==> config.mk <==
export PLATFORM = ihp-sg13g2
export DESIGN_NAME = nrzi_rx_framer
export DESIGN_NICKNAME = d
export VERILOG_FILES = /design/src/rtl/nrzi_pkg.sv /design/src/rtl/nrzi_sync_hunt.sv /design/src/rtl/nrzi_rx_framer.sv
export SDC_FILE = /design/constraint.sdc
export NUM_CORES = 1
export LEC_CHECK = 0
export BUFFER_PORTS_ARGS = -buffer_cell sg13g2_buf_2
export CAP_MARGIN = 20
export CORE_MARGIN = 30
export CORE_UTILIZATION = 50
export DETAILED_ROUTE_END_ITERATION = 8
export PLACE_DENSITY = 0.74
export SYNTH_ARGS = -nofsm -noshare
export SYNTH_HDL_FRONTEND = slang
export SYNTH_SLANG_ARGS = --single-unit
==> constraint.sdc <==
create_clock -name refclk -period 1.5 [get_ports refclk]
set_clock_uncertainty 0.1 [all_clocks]
set_input_delay 0.45 -clock refclk [delete_from_list [all_inputs] [get_ports refclk]]
set_output_delay 0.45 -clock refclk [all_outputs]
set_load 0.05 [all_outputs]
==> src/rtl/nrzi_pkg.sv <==
// Shared types and defaults for the NRZI receive framer slice.
package nrzi_pkg;
  localparam int unsigned BYTE_W = 8;

  localparam logic [BYTE_W-1:0] SYNC_DEFAULT  = 8'hD5;
  localparam int unsigned       FRAME_DEFAULT = 16;
  localparam int unsigned       LOSS_DEFAULT  = 4;
  localparam int unsigned       RST_DEFAULT   = 8;

  typedef enum logic [1:0] {
    ST_IDLE,
    ST_RESYNC,
    ST_HUNT,
    ST_DATA
  } rx_state_e;
endpackage

==> src/rtl/nrzi_sync_hunt.sv <==
// Sliding 8-bit window over the received bit stream; flags the bit that completes SYNC_WORD.
module nrzi_sync_hunt
  import nrzi_pkg::*;
#(
  parameter logic [BYTE_W-1:0] SYNC_WORD = SYNC_DEFAULT
) (
  input  logic refclk,
  input  logic reset_n,
  input  logic clear,
  input  logic shift_en,
  input  logic bit_in,
  output logic match
);

  logic [BYTE_W-1:0] sr;
  logic [BYTE_W-1:0] sr_next;

  // Newest bit enters at the MSB so the oldest bit sits at bit 0 (LSB-first word).
  assign sr_next = {bit_in, sr[BYTE_W-1:1]};
  assign match   = shift_en && !clear && (sr_next == SYNC_WORD);

  always_ff @(posedge refclk or negedge reset_n) begin
    if (!reset_n) begin
      sr <= '0;
    end else if (clear) begin
      sr <= '0;
    end else if (shift_en) begin
      sr <= sr_next;
    end
  end

endmodule

==> src/rtl/nrzi_rx_framer.sv <==
// Frames NRZI decoder bits into bytes: sync hunt, fixed-length payload, loss-driven decoder resync.
module nrzi_rx_framer
  import nrzi_pkg::*;
#(
  parameter logic [BYTE_W-1:0] SYNC_WORD   = SYNC_DEFAULT,
  parameter int unsigned       FRAME_BYTES = FRAME_DEFAULT,
  parameter int unsigned       LOSS_CYCLES = LOSS_DEFAULT,
  parameter int unsigned       RST_CYCLES  = RST_DEFAULT
) (
  input  logic              refclk,
  input  logic              reset_n,
  input  logic              enable,
  input  logic              dec_oe,
  input  logic              dec_out,
  input  logic              dec_loss,
  output logic              dec_reset,
  output logic              locked,
  output logic [BYTE_W-1:0] byte_data,
  output logic              byte_valid,
  output logic              byte_first,
  output logic              byte_last,
  output logic              frame_err,
  output logic [7:0]        err_cnt
);

  rx_state_e         state;
  logic              dec_oe_q;
  logic [2:0]        bit_cnt;
  logic [7:0]        byte_cnt;
  logic [3:0]        loss_cnt;
  logic [7:0]        rst_cnt;
  logic [BYTE_W-1:0] byte_sr;

  logic              bit_stb;
  logic              sync_hit;
  logic [3:0]        loss_next;
  logic              loss_trip;
  logic [BYTE_W-1:0] byte_next;
  logic              last_byte;

  assign bit_stb   = dec_oe & ~dec_oe_q;
  assign loss_next = dec_loss ? loss_cnt + 4'd1 : '0;
  assign loss_trip = ((state == ST_HUNT) || (state == ST_DATA)) && (loss_next == 4'(LOSS_CYCLES));
  assign byte_next = {dec_out, byte_sr[BYTE_W-1:1]};
  assign last_byte = (byte_cnt == 8'(FRAME_BYTES - 1));

  nrzi_sync_hunt #(
    .SYNC_WORD (SYNC_WORD)
  ) u_sync_hunt (
    .refclk   (refclk),
    .reset_n  (reset_n),
    .clear    (state != ST_HUNT),
    .shift_en ((state == ST_HUNT) && bit_stb),
    .bit_in   (dec_out),
    .match    (sync_hit)
  );

  always_ff @(posedge refclk or negedge reset_n) begin
    if (!reset_n) begin
      state      <= ST_IDLE;
      dec_oe_q   <= 1'b0;
      bit_cnt    <= '0;
      byte_cnt   <= '0;
      loss_cnt   <= '0;
      rst_cnt    <= '0;
      byte_sr    <= '0;
      dec_reset  <= 1'b1;
      locked     <= 1'b0;
      byte_data  <= '0;
      byte_valid <= 1'b0;
      byte_first <= 1'b0;
      byte_last  <= 1'b0;
      frame_err  <= 1'b0;
      err_cnt    <= '0;
    end else begin
      dec_oe_q   <= dec_oe;
      byte_valid <= 1'b0;
      byte_first <= 1'b0;
      byte_last  <= 1'b0;
      frame_err  <= 1'b0;
      if (!enable) begin
        state     <= ST_IDLE;
        dec_reset <= 1'b1;
        locked    <= 1'b0;
        loss_cnt  <= '0;
      end else begin
        case (state)
          ST_IDLE: begin
            state     <= ST_RESYNC;
            rst_cnt   <= 8'(RST_CYCLES);
            dec_reset <= 1'b1;
            loss_cnt  <= '0;
          end
          ST_RESYNC: begin
            loss_cnt <= '0;
            if (rst_cnt <= 8'd1) begin
              state     <= ST_HUNT;
              dec_reset <= 1'b0;
            end else begin
              rst_cnt <= rst_cnt - 8'd1;
            end
          end
          ST_HUNT: begin
            loss_cnt <= loss_next;
            if (loss_trip) begin
              state     <= ST_RESYNC;
              rst_cnt   <= 8'(RST_CYCLES);
              dec_reset <= 1'b1;
              loss_cnt  <= '0;
            end else if (sync_hit) begin
              state    <= ST_DATA;
              locked   <= 1'b1;
              bit_cnt  <= '0;
              byte_cnt <= '0;
            end
          end
          ST_DATA: begin
            loss_cnt <= loss_next;
            // Loss is tested first so a coincident 8th bit never produces a byte.
            if (loss_trip) begin
              state     <= ST_RESYNC;
              rst_cnt   <= 8'(RST_CYCLES);
              dec_reset <= 1'b1;
              locked    <= 1'b0;
              loss_cnt  <= '0;
              frame_err <= 1'b1;
              if (err_cnt != 8'hFF) err_cnt <= err_cnt + 8'd1;
            end else if (bit_stb) begin
              byte_sr <= byte_next;
              bit_cnt <= bit_cnt + 3'd1;
              if (bit_cnt == 3'd7) begin
                byte_data  <= byte_next;
                byte_valid <= 1'b1;
                byte_first <= (byte_cnt == 8'd0);
                byte_last  <= last_byte;
                byte_cnt   <= byte_cnt + 8'd1;
                if (last_byte) begin
                  state  <= ST_HUNT;
                  locked <= 1'b0;
                end
              end
            end
          end
          default: state <= ST_IDLE;
        endcase
      end
    end
  end

endmodule

=== Word level (Yosys, flattened, before mapping) ===
Cells that the tools add are included.

* Flip-flop bits (word level): 64
* Bits in latches: 0
* Memory bits (writable): 0
* Bits in read-only memories: 0
* Output and inout port bits: 22
* Memories kept: 0

* $add $sub $neg: 5
* Multipliers: 0
* Div/mod/pow operators: 0
* $lt $le $gt $ge: 1
* Equal/unequal tests: 25
* Shift operators: 0
* Multiplexer cells: 59
* Bitwise operators: 3
* Reduce and logical (&&, ||, !) cells: 21

{| class="wikitable"
|+ Operators with widths
! kind !! number
|-
| two-way mux 8 bit || 9
|-
| two-way mux 1 bit || 28
|-
| case mux 8 bit (3 select lines) || 1
|-
| adder 8 x 1 -> 8 bit, second input constant || 2
|-
| two-way mux 2 bit || 8
|-
| case mux 8 bit (2 select lines) || 1
|-
| two-way mux 3 bit || 4
|-
| two-way mux 4 bit || 3
|-
| != test 2 bit, second input constant || 6
|-
| != test 4 bit, second input constant || 3
|-
| AND reduction 6 bit || 2
|-
| AND reduction 5 bit || 2
|-
| != test 3 bit, second input constant || 3
|-
| == test 8 x 4 -> 1 bit, second input constant || 1
|-
| == test 8 bit, second input constant || 1
|-
| <= comparator 8 x 1 -> 1 bit, second input constant || 1
|-
| logical NOT 8 bit || 1
|-
| != test 8 bit, second input constant || 1
|-
| case mux 2 bit (4 select lines) || 1
|-
| case mux 4 bit (2 select lines) || 1
|-
| AND reduction 4 bit || 2
|-
| subtractor 8 x 1 -> 8 bit, second input constant || 1
|-
| AND reduction 7 bit || 1
|-
| case mux 3 bit (2 select lines) || 1
|-
| 22 further kinds || 30
|}

=== Logic depth before layout (Yosys ltp) ===
Gate-level depths: netlist (run 1).

* Depth after elaboration: 9
* Depth in mapped cells: 7

=== Hierarchy ===
From an unflattened synthesis (run 1), not the netlist that was laid out.

* Cells, all modules: 293
* Area total of the unflattened synthesis: 5457.5 sq um

{| class="wikitable"
|+ Modules (own cells, without submodules)
! module !! instances !! cells each !! area an instance (sq um)
|-
| nrzi_rx_framer || 1 || 259 || 4853.3
|-
| nrzi_sync_hunt || 1 || 34 || 604.2
|}

=== Worst setup path before layout (run 1) ===
No wires, ideal clock.

* Path type: input to register
* Start point: in enable
* End point: reg err_cnt[5]
* Setup time: 0.129 ns
* Arrival time: 1.207 ns
* Required time: 1.271 ns
* Setup slack: 0.063 ns
* Stages: 6
* Buffers on the path: 2
* Path through: buf_8 nand3_1 or4_1 buf_4 nor3_1 xor2_1

* Cells in the longest elaborated chain, start to end: 1

{| class="wikitable"
|+ RTL lines
! item !! RTL line !! RTL
|-
| start, declared || nrzi_rx_framer.sv:12 || <nowiki>input logic enable,</nowiki>
|-
| AND reduction 4 bit (no line) || -- ||
|-
| end signal, assigned || nrzi_rx_framer.sv:127 || <nowiki>if (err_cnt != 8'hFF) err_cnt <= err_cnt + 8'd1;</nowiki>
|-
| end, declared || nrzi_rx_framer.sv:23 || <nowiki>output logic [7:0] err_cnt</nowiki>
|}

Every way passes these cells.
A chain may end at the register's enable or synchronous reset.

=== Worst setup path in the final report (run 1) ===
* Start point: reg byte_cnt[1]
* End point: reg byte_cnt[7]

* Cells in the longest elaborated chain, start to end: 5

{| class="wikitable"
|+ RTL lines
! item !! RTL line !! RTL
|-
| start, declared || nrzi_rx_framer.sv:29 || <nowiki>logic [7:0] byte_cnt;</nowiki>
|-
| start signal, assigned || nrzi_rx_framer.sv:136 || <nowiki>byte_cnt <= byte_cnt + 8'd1;</nowiki>
|-
| adder 8 x 1 -> 8 bit || nrzi_rx_framer.sv:136 ||
|-
| two-way mux 8 bit || nrzi_rx_framer.sv:131 || <nowiki>if (bit_cnt == 3'd7) begin</nowiki>
|-
| two-way mux 8 bit || nrzi_rx_framer.sv:128 || <nowiki>end else if (bit_stb) begin</nowiki>
|-
| two-way mux 8 bit || nrzi_rx_framer.sv:120 || <nowiki>if (loss_trip) begin</nowiki>
|-
| case mux 8 bit (2 select lines) || nrzi_rx_framer.sv:87 || <nowiki>case (state)</nowiki>
|}

Every way passes these cells. The select of a mux whose other input is x is not followed.

==> results.cfg, run 1 <==
[outcome]
status = finished, violations left
violations = max-fanout violations

[floorplanning]
rows = 27
core-area_um2 = 10580
die-area_um2 = 26960
ios = 28
taps = 0
dieHeight_um = 164.2
die_w_um = 164.2
start_util_pct = 51.29

[routing]
wl_um = 9016
drc = 0
routed-via-count = 2380
wirelength_metal2_um = 4639
dr_wl_metal4_um = 398
dr.first_iter.drc_count = 152
dr.pass1.iters = 4
ant_nets = 0
metal3_length_um = 3978
viasPerCell = 6.432
wl_per_cell_um = 24.37

[clock_network]
h-tree-depth = 4
clockRootBuffer = buf_4
clock_latency_ns = 0.33
numCtsBuffers = 17
clock_path_buffers = 2
cts-hold-fix-buffers = 0
postCtsResizedCells = 0
cts_tree = built
cts.sinks = 62
path_clk_slew_ns = 0.03
postCtsSetupBuffers = 0

[timing]
setup_violations = 0
fanout_violations = 1
fin_crit_ns = 1.311
fmax_ghz = 0.7625
worst_slew_pin_slew_ns = 0.2188
slew-limit-headroom_pct = 91.27
hold_viol = 0
maxSlewViolCount = 0
rsz0062_at_grt = false
final.period_utilization_pct = 87.43

[synthesis]
syn_nets = 308
syn-instance-count = 302
synthFlopType = dfrbpq_1
synth.distinct_cells = 33
ys_ff_latch = 62
syn_area_per_cell_um2 = 17.97
netlist_area_um2 = 5427
synth_warnings = 1
synthTopCellsByArea = dfrbpq_1 56%, mux2_1 5.3%, a21oi_1 4.7%
yosysTopAreaCellShare_pct = 55.97
ys_seq_area_share_pct = 55.97
synth_top_area_cell = dfrbpq_1

[grt]
track_usage_pct = 4.897
antenna_found_initial = 0
metal4_usage_pct = 0
busiest_layer = Metal2
use_metal2_pct = 12.20
grt_pass1_wl_um = 14770
grt_max_degree = 17
first_global_vias = 2419
grt_use_metal3_pct = 7.859
overflow = 0

[pwr]
irDropWorstVdd_mv = 7.151
powerDensity_nw_per_um2 = 711.5
report.power.total_uw = 4463
leakagePower_uw = 0.3079

[final_layout]
nets = 376
fillCellCount = 527
n_antenna_cell = 0
area_delta_synth_final_pct = 15.58
multi_input_area_um2 = 2166
drive_gt1_share_pct = 16.49
final_util_pct = 59.28
fin_area_um2 = 6272
register_area_um2 = 3037

[worst_setup_path]
critPathRequiredTime_ns = 1.61
end_kind = flip-flop
path_max_fanout = 7
arrival_ns = 1.42
path_class = flip-flop to flip-flop
critPathLaunchType = flip-flop
rrSetupSlack_ns = 0.19

[placement]
finalWeightedCongestion = 0.4794
dpl.hpwl_um = 6926
port-buffer-count = 27
dpl_cell_area_um2 = 5870

[worst_hold_path]
min-delay-path-class = input pin to flip-flop

[job]
drv_cap = 0
## where the power goes
group | switching (uW) | total, uW | internal, uW
Combinational | 300 | 523 | 222
Sequential | 159 | 2690 | 2530
Clock | 442 | 1250 | 805
## state kept, by name, indices dropped and copies added, names as in the netlist, 2 cells and up
signal / cells
byte_data: 8
byte_sr: 7
bit_cnt: 3
err_cnt: 8
u_sync_hunt.sr: 7
byte_cnt: 8
rst_cnt: 8
loss_cnt: 4
state: 2
## logic make-up (layout without fill, tap and decap cells)
kind of cell | count (synthesis) | in the layout | share of synthesized area [%]
AND/OR/NAND/NOR | 123 | 123 | 20.93
flip-flops | 62 | 62 | 55.97
AO/OA/AOI/OAI | 62 | 62 | 11.50
multiplexers | 16 | 16 | 5.350
XOR/XNOR | 8 | 8 | 2.140
buffers and inverters | 31 | 99 | 4.113
## metal layers
layer,up-vias,part of all wire [%]
Metal1,1242,-
Metal2,1068,51
Metal3,70,44
Metal4,0,4.4
Metal5,-,0
## worst paths after layout
kind | to | depth (start not counted) | startpoint
max | byte_cnt[7] | 5 | byte_cnt[1]
min | dec_oe_q | 1 | dec_oe
max reg2reg | byte_cnt[7] | 5 | byte_cnt[1]
min reg2reg | rst_cnt[7] | 2 | rst_cnt[7]
max in group asynchronous | u_sync_hunt.sr[6] | 3 | reset_n
min in group asynchronous | err_cnt[1] | 1 | reset_n
## cells in the mapped netlist, types with 5 or more instances
cell / n
a21o_1: 10
a21oi_1: 28
a22oi_1: 8
and2_1: 5
dfrbpq_1: 62
inv_1: 22
mux2_1: 16
nand2_1: 29
nand2b_1: 5
nand3_1: 9
nand4_1: 8
nor2_1: 24
nor2b_1: 5
nor3_1: 12
o21ai_1: 14
## worst max-delay path, stage by stage, from the launching register on
cell,delay (ns)
dfrbpq_1,0.24
and4_1,0.21
and4_1,0.23
nand4_1,0.17
or3_1,0.16
a22oi_1,0.08
## metrics by stage
step | setup WS (ns) | TNS, ns | hold slack [ns] | instances
after floorplan | 0.06318 | 0 | 0.1437 | 302
after global placement | 0.01999 | 0 | 0.1611 | 351
after detailed placement | -0.02607 | -0.1350 | 0.1610 | 351
after CTS | 0.1936 | 0 | 0.1027 | 370
after global routing | 0.1259 | 0 | 0.08541 | 370
final | 0.1886 | 0 | 0.1182 | 370
## placed cells by master, fill, tap and decap left out, types with 3 or more instances in the layout
cell type,Yosys,final
and2_1,5,5
xor2_1,4,4
or2_1,3,3
nor4_1,4,4
nor3_1,12,12
nand4_1,8,8
nor2_1,24,24
nand3_1,9,9
or4_1,4,4
and4_1,4,4
nand2b_1,5,5
a21oi_1,28,28
a22oi_1,8,8
buf_1,2,21
or3_1,3,3
dfrbpq_1,62,62
buf_2,4,33
nand2_1,29,29
mux2_1,16,16
o21ai_1,14,14
nor2b_1,5,5
a21o_1,10,10
inv_1,22,24
buf_8,1,20
xnor2_1,4,4
## area by class of cell
cell class,instances,area share [%]
clock buffer,17,6.248
clock inverter,2,0.1736
inverter,22,1.909
multi-input combinational,209,34.54
sequential,62,48.42
timing repair buffer,58,8.707
No activity file was read; power rests on OpenSTA's default activity.
==> run 2, diff against run 1 <==
--- a/config.mk
+++ b/config.mk
@@ -7,7 +7,6 @@
 export LEC_CHECK = 0
 export BUFFER_PORTS_ARGS = -buffer_cell sg13g2_buf_2
 export CAP_MARGIN = 20
-export CORE_MARGIN = 30
 export CORE_UTILIZATION = 50
 export DETAILED_ROUTE_END_ITERATION = 8
 export PLACE_DENSITY = 0.74
==> results.cfg, run 2 (synthesis results as in run 1) <==
[final_layout]
nets = 384
fillCellCount = 555
most-common-layout-cells = 62 x dfrbpq_1, 32 x buf_2, 30 x buf_1, 29 x nand2_1, 28 x a21oi_1
n_antenna_cell = 0
instances_no_fill = 378
mostFrequentLayoutCell = dfrbpq_1
area_delta_synth_final_pct = 16.62
drive_gt1_share_pct = 15.87

[clock_network]
clock_latency_ns = 0.33
cts.sinks = 62
clock_path_buffers = 2
numCtsBuffers = 17
h-tree-depth = 4
clockRootBuffer = buf_4
path_clk_slew_ns = 0.03
postCtsResizedCells = 0
postCtsSetupBuffers = 0
cts-hold-fix-buffers = 0
cts_tree = built

[worst_setup_path]
slowest_delay_ns = 0.23
path_common_cell = and4_1
path_max_fanout = 6
path_class = flip-flop to flip-flop
end_kind = flip-flop
crit_chain = and4_1 > and4_1 > nand4_1 > or3_1 > a22oi_1
critPathLaunchType = flip-flop
crit_path_top_delay_cell = dfrbpq_1
arrival_ns = 1.42
critPathRequiredTime_ns = 1.60

[pwr]
powerDensity_nw_per_um2 = 707.7
irDropWorstVdd_mv = 5.297
leakagePower_uw = 0.3005

[placement]
place_ws_ns = -0.03275
placed_cells = 359
dpl.hpwl_um = 6824
port-buffer-count = 27
finalWeightedCongestion = 0.4745

[timing]
final.period_utilization_pct = 87.97
layout_setup_ws_ns = 0.1805
maxSlewViolCount = 0
hold_viol = 0
fanout_violations = 1
fin_crit_ns = 1.319
setup_violations = 0
slew-limit-headroom_pct = 90.88
worst_slew_pin_slew_ns = 0.2287
fmax_ghz = 0.7579
rsz0062_at_grt = false

[worst_hold_path]
min-delay-path-class = input pin to flip-flop

[routing]
viasPerCell = 6.294
wirelength_metal2_um = 4840
wl_per_cell_um = 23.67
metal3_length_um = 3894
dr_wl_metal4_um = 190
routed-via-count = 2379
dr.pass1.iters = 4
wl_um = 8949
ant_nets = 0
dr.first_iter.drc_count = 119
drc = 0

[grt]
grt_pass1_wl_um = 14640
metal4_usage_pct = 0
busiest_layer = Metal2
track_usage_pct = 6.749
overflow = 0
use_metal2_pct = 17.22
grt_use_metal3_pct = 10.59
antenna_found_initial = 0
first_global_vias = 2407
grt_max_degree = 17

[outcome]
violations = max-fanout violations
status = finished, violations left

[job]
drv_cap = 0

[floorplanning]
rows = 27
die_w_um = 139.2
core-area_um2 = 10580
ios = 28
dieHeight_um = 139.2
die-area_um2 = 19370
start_util_pct = 51.29
taps = 0
-- run 2: cell count changes in the layout (fill, tap and decap cells not counted), sizes merged --
cell  previous run  this run
buf             75        83
-- run 2: routing by layer --
metal | part of all wire [%] | vias to the layer above
Metal1 | - | 1256
Metal2 | 54 | 1084
Metal3 | 44 | 35
Metal4 | 2.1 | 4
Metal5 | 0.26 | -
-- run 2: cell type report --
class	instances	area, um^2	area share (%)
Clock buffer	17	391.9	6.193
Clock inverter	2	10.89	0.1720
Inverter	22	119.8	1.892
Multi-Input combinational cell	209	2166	34.23
Sequential cell	62	3037	47.99
Timing Repair Buffer	66	602.4	9.518
-- run 2: metrics by stage --
step / total power (uW) / utilization, % / area (um^2) / hold WS, ns / TNS, ns
3_3_place_gp: 3221 / 56.00 / 5926 / 0.1591 / 0
5_1_grt: 4668 / 59.81 / 6329 / 0.09870 / 0
3_5_place_dp: 3243 / 56.00 / 5926 / 0.1706 / -0.03574
2_1_floorplan: 3051 / - / 5427 / 0.1437 / 0
6_report: 4479 / 59.81 / 6329 / 0.1320 / 0
4_1_cts: 4503 / 59.81 / 6329 / 0.1180 / 0
-- run 2: power breakdown --
part	internal, uW	switching (uW)
logic	232	319
clock network	805	445
registers	2530	145
total	3570	909
-- run 2: worst paths after layout --
check	from	to	slack (ns)	cells after the start
max in group asynchronous	reset_n	locked	0.69	3
min	dec_oe	dec_oe_q	0.13	1
min in group asynchronous	reset_n	u_sync_hunt.sr[6]	0.29	1
max	byte_cnt[2]	byte_cnt[7]	0.18	5
min reg2reg	rst_cnt[7]	rst_cnt[7]	0.18	2
max reg2reg	byte_cnt[2]	byte_cnt[7]	0.18	5
-- run 2: critical path, delay by kind of cell, from the launching register on --
| family | cells | cell delay, ns |
|---|---|---|
| compound gates | 1 | 0.09 |
| flops | 1 | 0.23 |
| simple gates | 4 | 0.77 |
